--- src/rtl/kfpcjr_bus_pkg.sv ---
// Shared bus-controller types: CPU status codes, controller states and the
// status -> command decode used to pick which strobe a bus cycle drives.
package kfpcjr_bus_pkg;

  typedef enum logic [2:0] {
    BS_INTA    = 3'b000,
    BS_IOR     = 3'b001,
    BS_IOW     = 3'b010,
    BS_HALT    = 3'b011,
    BS_CODE    = 3'b100,
    BS_MRDC    = 3'b101,
    BS_MWTC    = 3'b110,
    BS_PASSIVE = 3'b111
  } bus_status_t;

  typedef enum logic [1:0] {
    ST_IDLE,
    ST_T1,
    ST_TC,
    ST_HALT
  } bus_state_t;

  // Active-high one-hot command set; outputs invert these.
  typedef struct packed {
    logic inta;
    logic iorc;
    logic iowc;
    logic mrdc;
    logic mwtc;
  } bus_cmd_t;

  function automatic bus_cmd_t decode_cmd(input bus_status_t s);
    bus_cmd_t c;
    c = '0;
    case (s)
      BS_INTA:          c.inta = 1'b1;
      BS_IOR:           c.iorc = 1'b1;
      BS_IOW:           c.iowc = 1'b1;
      BS_CODE, BS_MRDC: c.mrdc = 1'b1;
      BS_MWTC:          c.mwtc = 1'b1;
      default:          c = '0;
    endcase
    return c;
  endfunction

  function automatic logic is_write(input bus_status_t s);
    return (s == BS_IOW) || (s == BS_MWTC);
  endfunction

  function automatic logic is_io(input bus_status_t s);
    return (s == BS_INTA) || (s == BS_IOR) || (s == BS_IOW);
  endfunction

endpackage

--- src/rtl/bus_controller.sv ---
// 8288-style bus controller. Tracks CPU status on CPU clock edge strobes and
// generates ALE, data transceiver controls and active-low bus commands.
// Ports:
//   clock, reset_n                     system clock, async active-low reset
//   cpu_clock_posedge/negedge          one-clock CPU clock edge strobes
//   S_N[2:0]                           CPU status (111 = passive)
//   AEN_N                              high = bus granted away, commands off
//   ALE, DT_R, DEN_N, IO_OR_M          latch/transceiver controls
//   MRDC_N, MWTC_N, IORC_N, IOWC_N, INTA_N   active-low commands
module bus_controller
  import kfpcjr_bus_pkg::*;
#(
  parameter bit ADVANCED_WRITE = 1'b0
) (
  input  logic       clock,
  input  logic       reset_n,
  input  logic       cpu_clock_posedge,
  input  logic       cpu_clock_negedge,
  input  logic [2:0] S_N,
  input  logic       AEN_N,
  output logic       ALE,
  output logic       DT_R,
  output logic       DEN_N,
  output logic       IO_OR_M,
  output logic       MRDC_N,
  output logic       MWTC_N,
  output logic       IORC_N,
  output logic       IOWC_N,
  output logic       INTA_N
);

  bus_state_t  state, state_nxt;
  bus_status_t status;
  bus_status_t cyc_type, cyc_type_nxt;
  logic        prev_passive, prev_passive_nxt;
  logic        ale_r, ale_nxt;
  logic        den_r, den_nxt;
  bus_cmd_t    cmd_r, cmd_nxt;
  bus_cmd_t    type_cmd;
  logic        dtr_nxt, io_nxt;
  logic        bus_en;

  assign status = bus_status_t'(S_N);
  assign bus_en = ~AEN_N;

  always_comb begin
    state_nxt        = state;
    cyc_type_nxt     = cyc_type;
    prev_passive_nxt = prev_passive;
    ale_nxt          = ale_r;
    den_nxt          = den_r;
    cmd_nxt          = cmd_r;
    dtr_nxt          = DT_R;
    io_nxt           = IO_OR_M;
    type_cmd         = decode_cmd(cyc_type);

    if (cpu_clock_posedge) begin
      // A cycle starts only on a passive -> active status transition, so a
      // status held across reset or across the end of TC cannot retrigger.
      prev_passive_nxt = (status == BS_PASSIVE);
      case (state)
        ST_IDLE: begin
          if (prev_passive) begin
            if (status == BS_HALT) begin
              state_nxt = ST_HALT;
            end else if (status != BS_PASSIVE) begin
              state_nxt    = ST_T1;
              cyc_type_nxt = status;
              ale_nxt      = 1'b1;
              dtr_nxt      = is_write(status);
              io_nxt       = is_io(status);
            end
          end
        end
        ST_T1: begin
          ale_nxt = 1'b0;
          if (status == BS_PASSIVE) begin
            state_nxt = ST_IDLE;
            cmd_nxt   = '0;
            dtr_nxt   = 1'b1;
            io_nxt    = 1'b0;
          end else begin
            state_nxt = ST_TC;
            cmd_nxt   = type_cmd;
            den_nxt   = 1'b1;
          end
        end
        ST_TC: begin
          if (status == BS_PASSIVE) begin
            state_nxt = ST_IDLE;
            cmd_nxt   = '0;
            den_nxt   = 1'b0;
            dtr_nxt   = 1'b1;
            io_nxt    = 1'b0;
          end
        end
        ST_HALT: begin
          if (status == BS_PASSIVE) state_nxt = ST_IDLE;
        end
        default: state_nxt = ST_IDLE;
      endcase
    end else if (cpu_clock_negedge && (state == ST_T1)) begin
      ale_nxt = 1'b0;
      if (ADVANCED_WRITE) begin
        cmd_nxt.iowc = type_cmd.iowc;
        cmd_nxt.mwtc = type_cmd.mwtc;
      end
    end
  end

  // Internal *_r registers track the cycle regardless of AEN_N; the output
  // registers are loaded from the same next values gated by the bus grant.
  always_ff @(posedge clock or negedge reset_n) begin
    if (!reset_n) begin
      state        <= ST_IDLE;
      cyc_type     <= BS_PASSIVE;
      prev_passive <= 1'b0;
      ale_r        <= 1'b0;
      den_r        <= 1'b0;
      cmd_r        <= '0;
      DT_R         <= 1'b1;
      IO_OR_M      <= 1'b0;
      ALE          <= 1'b0;
      DEN_N        <= 1'b1;
      MRDC_N       <= 1'b1;
      MWTC_N       <= 1'b1;
      IORC_N       <= 1'b1;
      IOWC_N       <= 1'b1;
      INTA_N       <= 1'b1;
    end else begin
      state        <= state_nxt;
      cyc_type     <= cyc_type_nxt;
      prev_passive <= prev_passive_nxt;
      ale_r        <= ale_nxt;
      den_r        <= den_nxt;
      cmd_r        <= cmd_nxt;
      DT_R         <= dtr_nxt;
      IO_OR_M      <= io_nxt;
      ALE          <= ale_nxt & bus_en;
      DEN_N        <= ~(den_nxt & bus_en);
      MRDC_N       <= ~(cmd_nxt.mrdc & bus_en);
      MWTC_N       <= ~(cmd_nxt.mwtc & bus_en);
      IORC_N       <= ~(cmd_nxt.iorc & bus_en);
      IOWC_N       <= ~(cmd_nxt.iowc & bus_en);
      INTA_N       <= ~(cmd_nxt.inta & bus_en);
    end
  end

endmodule
--- config.mk ---
export PLATFORM = asap7
export DESIGN_NAME = bus_controller
export DESIGN_NICKNAME = d
export VERILOG_FILES = /design/src/rtl/kfpcjr_bus_pkg.sv /design/src/rtl/bus_controller.sv
export SDC_FILE = /design/constraint.sdc
export NUM_CORES = 1
export LEC_CHECK = 0
export ABC_AREA = 1
export BUFFER_PORTS_ARGS = -buffer_cell BUFx4_ASAP7_75t_R
export CELL_PAD_IN_SITES_DETAIL_PLACEMENT = 1
export CELL_PAD_IN_SITES_GLOBAL_PLACEMENT = 2
export CORE_UTILIZATION = 39
export CORNER = WC
export DETAILED_ROUTE_END_ITERATION = 6
export GPL_TIMING_DRIVEN = 0
export PLACE_DENSITY_LB_ADDON = 0.1
export SLEW_MARGIN = 40
export SYNTH_ARGS = -nofsm -noshare
export SYNTH_HDL_FRONTEND = slang
export SYNTH_SLANG_ARGS = --single-unit
--- constraint.sdc ---
# times in ps, capacitances in fF
create_clock -name clock -period 380 [get_ports clock]
set_input_delay 114 -clock clock [delete_from_list [all_inputs] [get_ports clock]]
set_output_delay 114 -clock clock [all_outputs]
set_load 0.5 [all_outputs]
--- asap7_excerpts/config.mk ---
# From asap7/config.mk (excerpt)
# A value set with ?= is a default, which the design's own settings replace.
export DONT_USE_CELLS          = *x1p*_ASAP7* *xp*_ASAP7*
export DONT_USE_CELLS          += SDF* ICG*
export IO_PLACER_H             ?= M4
export IO_PLACER_V             ?= M5
export MIN_ROUTING_LAYER       ?= M2
export MIN_CLK_ROUTING_LAYER   ?= M4
export MAX_ROUTING_LAYER       ?= M7
--- asap7_excerpts/tech.lef ---
# From asap7/lef/asap7_tech_1x_201209.lef (excerpt)
LAYER M1
  TYPE ROUTING ;
  DIRECTION VERTICAL ;
  PITCH 0.036 ;
  WIDTH 0.018 ;
END M1
LAYER M2
  TYPE ROUTING ;
  DIRECTION HORIZONTAL ;
  WIDTH 0.018 ;
  PITCH 0.045 0.036 ;
END M2
LAYER M3
  TYPE ROUTING ;
  DIRECTION VERTICAL ;
  PITCH 0.036 ;
  WIDTH 0.018 ;
END M3
LAYER M4
  TYPE ROUTING ;
  DIRECTION HORIZONTAL ;
  PITCH 0.048 ;
  WIDTH 0.024 ;
END M4
LAYER M5
  TYPE ROUTING ;
  DIRECTION VERTICAL ;
  PITCH 0.048 ;
  WIDTH 0.024 ;
END M5
LAYER M6
  TYPE ROUTING ;
  DIRECTION HORIZONTAL ;
  PITCH 0.064 ;
  WIDTH 0.032 ;
END M6
LAYER M7
  TYPE ROUTING ;
  DIRECTION VERTICAL ;
  PITCH 0.064 ;
  WIDTH 0.032 ;
  TYPE ROUTING ;
  DIRECTION VERTICAL ;
END M7
# From asap7/lef/asap7sc7p5t_28_R_1x_220121a.lef (excerpt)
SITE asap7sc7p5t
  CLASS CORE ;
  SIZE 0.054 BY 0.270 ;
END asap7sc7p5t
--- asap7_excerpts/setRC.tcl ---
# From asap7/setRC.tcl (excerpt)
# kohm/um and fF/um, for estimates until the routed wires are extracted.
set_layer_rc -layer M2 -resistance 4.62311E-02 -capacitance 1.84542E-01
set_layer_rc -layer M3 -resistance 3.63251E-02 -capacitance 1.53955E-01
set_layer_rc -layer M4 -resistance 2.03083E-02 -capacitance 1.89434E-01
set_layer_rc -layer M5 -resistance 1.93005E-02 -capacitance 1.71593E-01
set_layer_rc -layer M6 -resistance 1.18619E-02 -capacitance 1.76146E-01
set_layer_rc -layer M7 -resistance 1.25311E-02 -capacitance 1.47030E-01
set_wire_rc -signal -resistance 3.23151E-02 -capacitance 1.73323E-01
set_wire_rc -clock -resistance 5.13971E-02 -capacitance 1.44549E-01
--- asap7_excerpts/cells.lib ---
/* Excerpt of the cell library that the flow read, with its values unchanged. It holds, for a
   selection of cell families, the type with the most total area after synthesis of the first run.
   It also covers part of the worst setup path after synthesis of the first run. Some of that path's
   arcs have their delay table, with only the index points near the path's slews and loads. Further
   tables are examples, with their first few index points only. All files have the units and
   conditions of the first. Other cells, attributes and tables are omitted. */
/* asap7/lib/NLDM/asap7sc7p5t_AO_RVT_SS_nldm_211120.lib.gz */
library (asap7sc7p5t_AO_RVT_SS_nldm_211120) {
  delay_model : table_lookup;
  capacitive_load_unit (1,ff);
  leakage_power_unit : "1pW";
  time_unit : "1ps";
  voltage_unit : "1V";
  nom_temperature : 100;
  nom_voltage : 0.63;
  operating_conditions (PVT_0P63V_100C) {
    process : 1;
    temperature : 100;
    voltage : 0.63;
  }
  cell (AOI21x1_ASAP7_75t_R) {
    area : 0.11664;
    leakage_power () {
      value : 1808.77;
    }
    pin (Y) {
      direction : output;
      function : "(!A1 * !B) + (!A2 * !B)";
    }
    pin (A1) {
      direction : input;
      capacitance : 1.02945;
    }
    pin (A2) {
      direction : input;
      capacitance : 0.885352;
    }
    pin (B) {
      direction : input;
      capacitance : 1.06635;
    }
  }
}
/* asap7/lib/NLDM/asap7sc7p5t_INVBUF_RVT_SS_nldm_220122.lib.gz */
library (asap7sc7p5t_INVBUF_RVT_SS_nldm_211120) {
  cell (INVx1_ASAP7_75t_R) {
    area : 0.04374;
    leakage_power () {
      value : 707.158;
    }
    pin (Y) {
      direction : output;
      function : "!A";
    }
    pin (A) {
      direction : input;
      capacitance : 0.578766;
    }
  }
}
/* asap7/lib/NLDM/asap7sc7p5t_OA_RVT_SS_nldm_211120.lib.gz */
library (asap7sc7p5t_OA_RVT_SS_nldm_211120) {
  cell (OAI21x1_ASAP7_75t_R) {
    area : 0.11664;
    leakage_power () {
      value : 1909.21;
    }
    pin (Y) {
      direction : output;
      function : "(!A1 * !A2) + (!B)";
    }
    pin (A1) {
      direction : input;
      capacitance : 1.02824;
    }
    pin (A2) {
      direction : input;
      capacitance : 0.874367;
    }
    pin (B) {
      direction : input;
      capacitance : 1.16756;
    }
  }
}
/* asap7/lib/NLDM/asap7sc7p5t_SEQ_RVT_SS_nldm_220123.lib */
library (asap7sc7p5t_SEQ_RVT_SS_nldm_220123) {
  lu_table_template (delay_template_7x7) {
    variable_1 : input_net_transition;
    variable_2 : total_output_net_capacitance;
  }
  power_lut_template (passive_power_template_7x1) {
    variable_1 : input_transition_time;
  }
  cell (DFFASRHQNx1_ASAP7_75t_R) {
    area : 0.37908;
    leakage_power () {
      value : 4004.39;
    }
    pin (QN) {
      direction : output;
      function : "IQN";
      timing () {
        related_pin : "CLK";
        timing_sense : non_unate;
        timing_type : rising_edge;
        cell_fall (delay_template_7x7) {
          index_1 ("5, 10");
          index_2 ("5.76, 11.52, 23.04");
          values ( \
            "124.444, 157.11, 215.258", \
            "126.286, 158.988, 217.08" \
          );
        }
      }
    }
    pin (CLK) {
      direction : input;
      capacitance : 0.433982;
      internal_power () {
        when : "(!D * !RESETN * !SETN * !QN)";
        rise_power (passive_power_template_7x1) {
          index_1 ("5, 10, 20");
          values ( \
            "0.212268, 0.210696, 0.208206" \
          );
        }
      }
    }
    pin (D) {
      direction : input;
      capacitance : 0.527811;
    }
    pin (RESETN) {
      direction : input;
      capacitance : 0.704025;
    }
    pin (SETN) {
      direction : input;
      capacitance : 1.02641;
    }
    ff (IQN,IQNN) {
      clear : "!SETN";
      clocked_on : "CLK";
      next_state : "!D";
      preset : "!RESETN";
    }
  }
}
/* asap7/lib/NLDM/asap7sc7p5t_SIMPLE_RVT_SS_nldm_211120.lib.gz */
library (asap7sc7p5t_SIMPLE_RVT_SS_nldm_211120) {
  lu_table_template (delay_template_7x7_x1) {
    variable_1 : input_net_transition;
    variable_2 : total_output_net_capacitance;
  }
  cell (NAND2x1_ASAP7_75t_R) {
    area : 0.08748;
    leakage_power () {
      value : 1019.9;
    }
    pin (Y) {
      direction : output;
      function : "(!A) + (!B)";
    }
    pin (A) {
      direction : input;
      capacitance : 0.924899;
    }
    pin (B) {
      direction : input;
      capacitance : 0.924444;
    }
  }
  cell (NAND2x2_ASAP7_75t_R) {
    area : 0.1458;
    pin (Y) {
      direction : output;
      function : "(!A) + (!B)";
      timing () {
        related_pin : "B";
        timing_sense : negative_unate;
        timing_type : combinational;
        cell_rise (delay_template_7x7_x1) {
          index_1 ("40, 80, 160");
          index_2 ("2.88, 5.76");
          values ( \
            "29.5775, 39.4848", \
            "39.5017, 52.8463", \
            "53.3511, 71.7059" \
          );
        }
      }
    }
    pin (A) {
      direction : input;
      capacitance : 1.79122;
    }
    pin (B) {
      direction : input;
      capacitance : 1.91095;
    }
  }
  cell (NOR2x1_ASAP7_75t_R) {
    area : 0.08748;
    pin (Y) {
      direction : output;
      function : "(!A * !B)";
      timing () {
        related_pin : "A";
        timing_sense : negative_unate;
        timing_type : combinational;
        cell_rise (delay_template_7x7_x1) {
          index_1 ("10, 20, 40");
          index_2 ("0.72, 1.44");
          values ( \
            "15.5768, 20.2614", \
            "18.4022, 23.1218", \
            "22.2957, 27.9085" \
          );
        }
      }
    }
    pin (A) {
      direction : input;
      capacitance : 0.940205;
    }
    pin (B) {
      direction : input;
      capacitance : 0.955654;
    }
  }
  cell (OR2x2_ASAP7_75t_R) {
    area : 0.08748;
    pin (Y) {
      direction : output;
      function : "(A) + (B)";
      timing () {
        related_pin : "B";
        timing_sense : positive_unate;
        timing_type : combinational;
        cell_rise (delay_template_7x7_x1) {
          index_1 ("10, 20, 40");
          index_2 ("1.44, 2.88, 5.76");
          values ( \
            "27.3071, 32.6016, 42.3941", \
            "30.8943, 36.2329, 45.9611", \
            "37.8395, 43.1584, 52.8576" \
          );
        }
      }
    }
    pin (A) {
      direction : input;
      capacitance : 0.473034;
    }
    pin (B) {
      direction : input;
      capacitance : 0.486821;
    }
  }
}
---- The excerpt's cells in the synthesized netlist of the first run ----
instances and area
  library cell                   count  area of all instances (um2)
  DFFASRHQNx1                    22     8.340
  AOI21x1                        13     1.516
  OAI21x1                        12     1.400
  NAND2x1                        14     1.225
  INVx1                          19     0.831
  NOR2x1                         8      0.700
  NAND2x2                        3      0.437
  OR2x2                          5      0.437
  types not in the excerpt (17)  29     3.353
  all cells                      125    18.240

---- Slew, load and delay along the worst setup path after synthesis of the first run ----
OpenSTA, ideal clock, no wires.
start of the path
  kind .................................... register to register
  launch clock arrival .................... 0.0 ps
arcs
  library cell  pins     transitions  input transition (ps)  fanout  load (fF)  cell delay (ps)
  DFFASRHQNx1   CLK->QN  rise->fall   0.0                    5       6.06       124.3
  NAND2x2       B->Y     fall->rise   89.7                   3       4.27       47.9
  INVx5         A->Y     rise->fall   55.7                   6       7.17       26.1
  NOR2x2        A->Y     fall->rise   27.6                   7       6.95       38.0
  NAND2x1       B->Y     rise->fall   62.3                   1       0.94       22.2
  NOR2x1        A->Y     fall->rise   25.2                   2       1.36       23.8
  OR2x2         B->Y     rise->rise   35.2                   1       0.53       32.8
end of the path
  arrival ................................. 315.2 ps
  data required time ...................... 346.4 ps
  slack ................................... 31.2 ps

==> results of run 1 <==
==> synth_stat cells (3+ instances only) <==
master       count  area share
AND2x2           6       0.029
AOI21x1         13       0.083
NAND2x1         14       0.067
INVx1           19       0.046
OR2x2            5       0.024
NOR2x1           8       0.038
OAI21x1         12       0.077
NAND3x1          3       0.026
NAND2x2          3       0.024
DFFASRHQNx1     22        0.46
==> routing by layer <==
layer  GRT usage  wire length (um)  vias to the layer above
M1             -                 -                      448
M2         0.112               115                      624
M3         0.115               160                       29
M4        0.0149                14                       12
M5        0.0184                11                        0
M6             0                 0                        0
M7             0                 0                        -
==> cell families after synthesis <==
group                  count (synthesis)
flip-flops                            22
AO/OA/AOI/OAI                         30
other                                  1
AND/OR/NAND/NOR                       47
buffers and inverters                 25
==> timing repair <==
action,4_1_cts,5_1_grt
endpoints found under the setup margin,0,2
setup buffers,0,2
hold endpoints to repair,0,0
==> stage by stage <==
step	total power, W	util	cell area (um^2)	setup WS [ps]	instances
3_5_place_dp	0.000160	0.482	22.1	7.61	211
5_1_grt	0.000191	0.492	22.6	10.0	216
2_1_floorplan	0.000143	-	19.2	31.2	146
6_report	0.000183	0.492	22.6	22.6	216
4_1_cts	0.000182	0.487	22.4	1.30	214
3_3_place_gp	0.000159	0.482	22.1	12.8	211
==> final timing paths <==
check	from	endpoint	slack [ps]	depth (start not counted)
min in group clock	ale_r	ale_r	78	1
max in group asynchronous	reset_n	cyc_type[0]	269	1
max	state[0]	IORC_N	23	6
min	reset_n	ALE	48	1
min reg2reg	ale_r	ale_r	78	1
max reg2reg	state[0]	IORC_N	23	6
==> layout make-up <==
cell class / count / share of cell area
clock buffers: 3 / 0.00968
flip-flops and latches: 22 / 0.369
tie cells: 22 / 0.0426
multi-input cells: 77 / 0.374
plain buffers: 2 / 0.0116
well taps: 50 / 0.0646
inverters: 23 / 0.0510
repair buffers: 17 / 0.0775
==> power by group through the flow <==
| stage | Clock [W] | Sequential [W] | Combinational, W |
|---|---|---|---|
| after global routing | 0.0000238 | 0.0000716 | 0.0000956 |
| after CTS | 0.0000230 | 0.0000720 | 0.0000871 |
| after detailed placement | 0 | 0.0000735 | 0.0000869 |
| final | 0.0000224 | 0.0000707 | 0.0000899 |
| after floorplan | 0 | 0.0000724 | 0.0000710 |
| after global placement | 0 | 0.0000733 | 0.0000858 |
==> cell usage in the layout, fill, tap and decap left out, drive strengths merged <==
master     count
TIEHI         22
NAND2         17
OR3            2
NOR2          10
AOI211         1
INV           23
NOR3           2
BUF           22
NAND3          4
AOI21         13
AND3           1
OAI21         12
DFFASRHQN     22
OR2            5
AO21           2
AND2           6
OA21           2
==> critical path: stages (launching register included) <==
cell and delay [ps]:
DFFASRHQNx1 127, BUFx6f 43, OAI21x1 34, NOR2x2 47, NAND2x1 29, NOR2x1 26
OAI21x1 21
==> metrics, run 1 <==
MaxCap Viol Count=0; Reg area=8.34 um^2; outcome=finished clean; final hold slack=47.9 ps; Sink Count=22; port bufs=15; sequential share of power=0.386; Least-Margin Pin Slew=132 ps; Psw=0.0000777 W; Hold Crit Class=primary input to asynchronous set/reset pin; drt via density=5.15; synthesized cell area=18.2 um^2; vias in the first global route=1189; Setup Viol. Count Final=0; setup tns final=0 ps; fill count=323; CP max FO=7; post-synthesis simple-gate area fraction=0.273; max-slew violation count=0; CP endpoint kind=flip-flop; CTS tree=done; Worst Setup Path Type=flip-flop to flip-flop; startpoint types=flip-flop; clock-pin slew on the worst setup and hold paths=57 ps; pwr dens=8100 nW/um^2; Synth Area per Inst=0.146 um^2; # diodes=0; YS warnings=1; number of synthesized register bits=22; Detail Route Antenna Nets=0; Lkg Pwr=208 nW; initial cell density of the core=0.397; core area=45.9 um^2; count of cells resized by post-cts repair=0; worst vdd ir=1.67 mV; clock latency at the later pin of the worst-skew pair=70 ps; Detailed Route Iter0 Violations=8; Final GP Congestion=0.485; share of cells above drive strength 1=0.271; CTS buffer count=3; # DRC=0; share of synthesized registers carrying an async set or reset=1.00; Post-Syn Instances=125; Reg with most FFs=cmd_r; Largest register FFs=5; fin crit share=0.940; post-synthesis compound-gate area fraction=0.190; switch share=0.425; clock skew=6.36 ps; Detail Placement HPWL=243 um; ys flop type=DFFASRHQNx1; CTS Hold Buffers Added=0; Post-Route WL=301 um; arrival time worst endpoint=400 ps; Die Area=78.1 um^2; Horiz. Die Dim=8.84 um; multi-input gate area in the final layout=8.44 um^2; io pins=17; clock root buffer=BUFx2; grt ovf=0; share of total power in combinational logic=0.491; CP required=422 ps; Die Y=8.84 um; Max Root-Sink Buffers=2; WL/cell=1.39 um; Clk network pwr share=0.122; drt pass-1 iters=2; via count=1113; first-pass GRT wire length=527 um; CTS H-tree lvls=1; unrepaired setup endpoints after global routing=no; FMAX=2800 MHz; GRT Util Overall=0.0539; Area Growth Syn to Fin=23.8%; Hold Vio Cnt, Final=0; Worst slew margin=0.589; biggest regs=cmd_r (5), cyc_type (3), state (2); xor and xnor fraction of the mapped netlist area=0; final net count=176; pin count of the biggest net entering global routing=23; largest family of logic cells by synthesized area=simple AND/OR/NAND/NOR gates; Seq/Total Area, Yosys=0.457; num rows=25; Cell Int Power=0.000105 W; synth unique cells=25; fin crit period=357 ps; area share of fa/ha/maj cells after synthesis=0
Power figures use the tool's default switching activity.
==> run 2, diff against run 1 <==
--- a/config.mk
+++ b/config.mk
@@ -14,6 +14,7 @@
 export DETAILED_ROUTE_END_ITERATION = 6
 export GPL_TIMING_DRIVEN = 0
 export PLACE_DENSITY_LB_ADDON = 0.1
+export RECOVER_POWER = 50
 export SLEW_MARGIN = 40
 export SYNTH_ARGS = -nofsm -noshare
 export SYNTH_HDL_FRONTEND = slang
==> run 2 against run 1 <==
Net effect: sequential power hardly changed; sequential cell count stayed put; worst setup slack better by 0.065 ps; count of clock-buffer cells in the layout stayed put; clock skew hardly changed; clock power hardly changed; critical path depth stayed put; largest cell class unchanged; largest power group unchanged; highest routed layer unchanged.
==> metrics, run 2 (same netlist as run 1, synthesis figures left out) <==
outcome=finished clean; most frequent cells in the layout=22 x DFFASRHQNx1, 22 x TIEHIx1, 19 x INVx1; biggest regs=cmd_r (5), cyc_type (3), state (2); flop2flop setup slack=23 ps (about the same); clock-pin slew on the worst setup and hold paths=57 ps (about the same); MaxCap Viol Count=0 (unchanged); vias in the first global route=1189 (unchanged); arrival time worst endpoint=400 ps (about the same); Area Growth Syn to Fin=23.3%; Post-Route WL=301 um (unchanged); Reg with most FFs=cmd_r; CTS buffer count=3 (unchanged); CTS tree=done; Max Root-Sink Buffers=2 (unchanged); Design Power=0.000182 W (-0.64%); Least-Margin Pin Slew=179 ps (+47.0 ps); core area=45.9 um^2 (unchanged); drt pass-1 iters=2 (unchanged); CP required=422 ps (about the same); fill count=325 (+0.62%); Final GP Congestion=0.485 (unchanged); grt ovf=0 (unchanged); Setup Viol. Count Final=0 (unchanged); FMAX=2800 MHz (about the same); CP endpoint kind=flip-flop; pwr dens=8080 nW/um^2 (-0.25%); worst vdd ir=1.67 mV (about the same); first-pass GRT wire length=527 um (unchanged); Detail Route Antenna Nets=0 (unchanged); final hold slack=62.4 ps (+14.5 ps); CP endpoint=IORC_N; GRT Util Overall=0.0539 (unchanged); startpoint types=flip-flop; num rows=25 (unchanged); drt via density=5.13 (-0.36%); fin crit share=0.940 (about the same); Worst slew margin=0.442 (-0.147); Sink Count=22 (unchanged); Largest register FFs=5 (unchanged); clock latency at the later pin of the worst-skew pair=70 ps (about the same); max-slew violation count=0 (unchanged); Critical path origin=state[0]; clock skew=6.32 ps (-0.0463 ps); Detail Placement HPWL=243 um (unchanged); Worst Setup Path Type=flip-flop to flip-flop; final net count=176 (unchanged); Horiz. Die Dim=8.84 um (unchanged); fin crit period=357 ps (-0.0652 ps); share of cells above drive strength 1=0.265 (-0.00602); setup tns final=0 ps (unchanged); Hold Crit Class=primary input to asynchronous set/reset pin; # diodes=0 (unchanged); unrepaired setup endpoints after global routing=no; pin count of the biggest net entering global routing=23 (unchanged); initial cell density of the core=0.397 (unchanged); Die Area=78.1 um^2 (unchanged); CP max FO=7 (unchanged); Reg2Reg Depth=6 (unchanged); count of cells resized by post-cts repair=0 (unchanged); io pins=17 (unchanged); via count=1109 (-0.36%); Hold Vio Cnt, Final=0 (unchanged); CTS H-tree lvls=1 (unchanged); clock root buffer=BUFx2; R2R Path Start=state[0]; port bufs=15 (unchanged); # DRC=0 (unchanged); Detailed Route Iter0 Violations=8 (unchanged); WL/cell=1.39 um (unchanged); CTS Hold Buffers Added=0 (unchanged); R2R Path End=IORC_N; Die Y=8.84 um (unchanged); Lkg Pwr=206 nW (-0.86%)
run 2: routing by layer:
layer	GRT usage	up-vias	wire length [um]
M5	0.0184	0	11
M7	0	-	0
M3	0.115	29	162
M1	-	448	-
M2	0.112	620	113
M6	0	0	0
M4	0.0149	12	14
run 2: per-stage QoR:
step,cells,utilization,area [um^2],setup slack (ps)
detailed placement,211,0.482,22.1,7.61
CTS,214,0.487,22.4,1.30
global route,216,0.490,22.5,9.85
floorplan,146,-,19.2,31.2
finish,216,0.490,22.5,22.7
global placement,211,0.482,22.1,12.8
run 2: worst min path at each step:
stage / from / to
after floorplan: reset_n / DEN_N
final: reset_n / ALE
after detailed placement: ale_r / ale_r
after global routing: reset_n / ALE
after CTS: reset_n / cmd_r[0]
after global placement: ale_r / ale_r
run 2: critical path, cell delays in order (launching register included):
cell and delay (ps):
DFFASRHQNx1 127, BUFx6f 43, OAI21x1 34, NOR2x2 47
NAND2x1 29, NOR2x1 26, OAI21x1 22
run 2: layout make-up:
class,count,area [um^2],area share
buffer,2,0.262,0.0117
tap,50,1.46,0.0648
multi-input combinational,77,8.38,0.373
sequential,22,8.34,0.371
tie,22,0.962,0.0428
clock buffer,3,0.219,0.00972
inverter,23,1.15,0.0512
timing repair buffer,17,1.72,0.0765
run 2: report_power, final:
group	total (W)	switching, W	internal, W
Combinational	0.0000887	0.0000522	0.0000363
Sequential	0.0000707	0.00000861	0.0000620
Clock	0.0000224	0.0000160	0.00000642
run 2: what timing repair did:
| action | CTS | global route |
|---|---|---|
| endpoints found under the setup margin | 0 | 2 |
| endpoints found under the hold margin | 0 | 0 |
| setup buffers | 0 | 2 |
==> run 3, diff against run 2 <==
--- a/config.mk
+++ b/config.mk
@@ -13,7 +13,7 @@
 export CORNER = WC
 export DETAILED_ROUTE_END_ITERATION = 6
 export GPL_TIMING_DRIVEN = 0
-export PLACE_DENSITY_LB_ADDON = 0.1
+export PLACE_DENSITY_LB_ADDON = 0.08
 export RECOVER_POWER = 50
 export SLEW_MARGIN = 40
 export SYNTH_ARGS = -nofsm -noshare
==> run 3 against run 2 <==
Net effect: critical path depth unchanged; first-iteration DRC count rose to 2.9 times the previous value; largest power group unchanged; critical path type unchanged; via count shrank 0.36%; sequential share of layout area grew 0.14 points; core utilization decreased by 0.19 points; power fell by 1.1%; clock power shrank 3%.
==> metrics, run 3 (same netlist as run 1, synthesis figures left out) <==
max incr delay on CP=132 ps (+5 ps); M2 wire length=110 um (-2.7%); final hold slack=61.9 ps (-0.493 ps); CP max-delay cell=DFFASRHQNx1; max-slew violation count=0 (unchanged); M4 wire len=16 um (+14%); setup tns final=0 ps (unchanged); Area Growth Syn to Fin=22.9%; Detail Placement HPWL=242 um (-0.33%); Final GP Congestion=0.488 (+0.60%); DR WL M3=152 um (-6.2%); switch share=0.426 (+0.00288); grt ovf=0 (unchanged); Detail Route Antenna Nets=0 (unchanged); count of cells resized by post-cts repair=0 (unchanged); Hold Crit Class=primary input to asynchronous set/reset pin; initial cell density of the core=0.397 (unchanged); Reg with most FFs=cmd_r; CTS Hold Buffers Added=0 (unchanged); MaxCap Viol Count=0 (unchanged); GRT Util Overall=0.0516 (-0.00233); Max Root-Sink Buffers=2 (unchanged); Sink Count=22 (unchanged); Die Y=8.84 um (unchanged); Die Area=78.1 um^2 (unchanged); cells along the critical path=NAND2x2 -> INVx5 -> NOR2x2 -> NAND2x1 -> NOR2x1 -> OR2x2; multi-input gate area in the final layout=8.44 um^2 (+0.70%); # diodes=0 (unchanged); unrepaired setup endpoints after global routing=no; first-pass GRT wire length=503 um (-4.6%); drt via density=5.14 (+0.10%); Horiz. Die Dim=8.84 um (unchanged); CP required=431 ps (+8 ps); Cell Int Power=0.000103 W (-1.6%); Hold Vio Cnt, Final=0 (unchanged); CTS buffer count=3 (unchanged); Top Layer Used=M5; clock root buffer=BUFx2; Psw=0.0000765 W (-0.43%); Worst slew margin=0.444 (+0.00175); clock latency at the later pin of the worst-skew pair=69 ps (about the same); share of cells above drive strength 1=0.267 (+0.00161); final net count=175 (-0.57%); Reg area=8.34 um^2 (unchanged); WL/cell=1.34 um (-3.9%); vias in the first global route=1133 (-4.7%); CTS tree=done; Lkg Pwr=204 nW (-0.99%); fill count=318 (-2.2%); startpoint types=flip-flop; outcome=finished clean; biggest regs=cmd_r (5), cyc_type (3), state (2); pwr dens=8020 nW/um^2 (-0.72%); pin count of the biggest net entering global routing=23 (unchanged); FMAX=2830 MHz (+1.1%); sequential share of power=0.396 (+0.007); fin crit period=353 ps (-3.95 ps); Post-Route WL=288 um (-4.3%); share of total power in combinational logic=0.483 (-0.005); clock-pin slew on the worst setup and hold paths=56 ps (about the same); Least-Margin Pin Slew=178 ps (-0.559 ps); Clk network pwr share=0.121 (-0.002); CP endpoint kind=flip-flop; num rows=25 (unchanged); most frequent cells in the layout=22 x DFFASRHQNx1, 22 x TIEHIx1, 19 x INVx1; arrival time worst endpoint=404 ps (+4 ps); Worst Setup Path Type=flip-flop to flip-flop; Post-CTS Repair Setup Buffers=0 (unchanged); port bufs=15 (unchanged); clock skew=6.43 ps (+0.117 ps); CP max FO=7 (unchanged); Detailed Route Iter0 Violations=23 (+15); worst path buffer plus inverter count=1 (unchanged); core area=45.9 um^2 (unchanged); via count=1105 (-0.36%); drt pass-1 iters=2 (unchanged); crit-path leading delay family=simple AND/OR/NAND/NOR gates; CTS H-tree lvls=1 (unchanged); io pins=17 (unchanged); Setup Viol. Count Final=0 (unchanged); fin crit share=0.930 (-0.0104); # DRC=0 (unchanged); worst vdd ir=1.23 mV (-26%); Largest register FFs=5 (unchanged)
run 3: routing by layer:
layer | global-route usage | vias to the layer above
M1 | - | 446
M4 | 0.0154 | 13
M2 | 0.108 | 612
M5 | 0.0184 | 0
M7 | 0 | -
M6 | 0 | 0
M3 | 0.108 | 34
run 3: path summary, 6_finish.rpt:
| kind | from | end | slack, ps | cells after the start |
|---|---|---|---|---|
| max in group asynchronous | reset_n | cyc_type[2] | 225 | 1 |
| min in group clock | ale_r | ale_r | 79 | 1 |
| setup reg to reg | state[0] | cmd_r[3] | 27 | 6 |
| setup / recovery | state[0] | cmd_r[3] | 27 | 6 |
| hold reg to reg | ale_r | ale_r | 79 | 1 |
| hold / removal | reset_n | cmd_r[3] | 62 | 1 |
run 3: power by group through the flow:
stage	registers, W	logic [W]	clock network, W
after floorplan	0.0000724	0.0000710	0
after global placement	0.0000734	0.0000855	0
after detailed placement	0.0000737	0.0000863	0
after CTS	0.0000721	0.0000867	0.0000227
after global routing	0.0000720	0.0000922	0.0000238
final	0.0000712	0.0000868	0.0000218
run 3: stage by stage:
step | cell area (um^2) | setup WS, ps | util | cells | power [W]
3_5_place_dp | 22.1 | 10.5 | 0.482 | 211 | 0.000160
3_3_place_gp | 22.1 | 12.5 | 0.482 | 211 | 0.000159
2_1_floorplan | 19.2 | 31.2 | - | 146 | 0.000143
4_1_cts | 22.4 | 5.82 | 0.487 | 214 | 0.000181
6_report | 22.4 | 26.7 | 0.488 | 215 | 0.000180
5_1_grt | 22.4 | 13.2 | 0.488 | 215 | 0.000188
run 3: worst reg2reg max path, stage delays in order, from the launching register on:
cell and delay, ps:
DFFASRHQNx1 132, NAND2x2 47, INVx5 28, NOR2x2 42, NAND2x1 25, NOR2x1 27, OR2x2 35
run 3: area by class of cell:
type	count	share of cell area
buffer	2	0.0117
clock buffer	3	0.00976
inverter	23	0.0514
multi-input combinational	77	0.377
sequential	22	0.372
tap	50	0.0651
tie	22	0.0429
timing repair buffer	16	0.0703
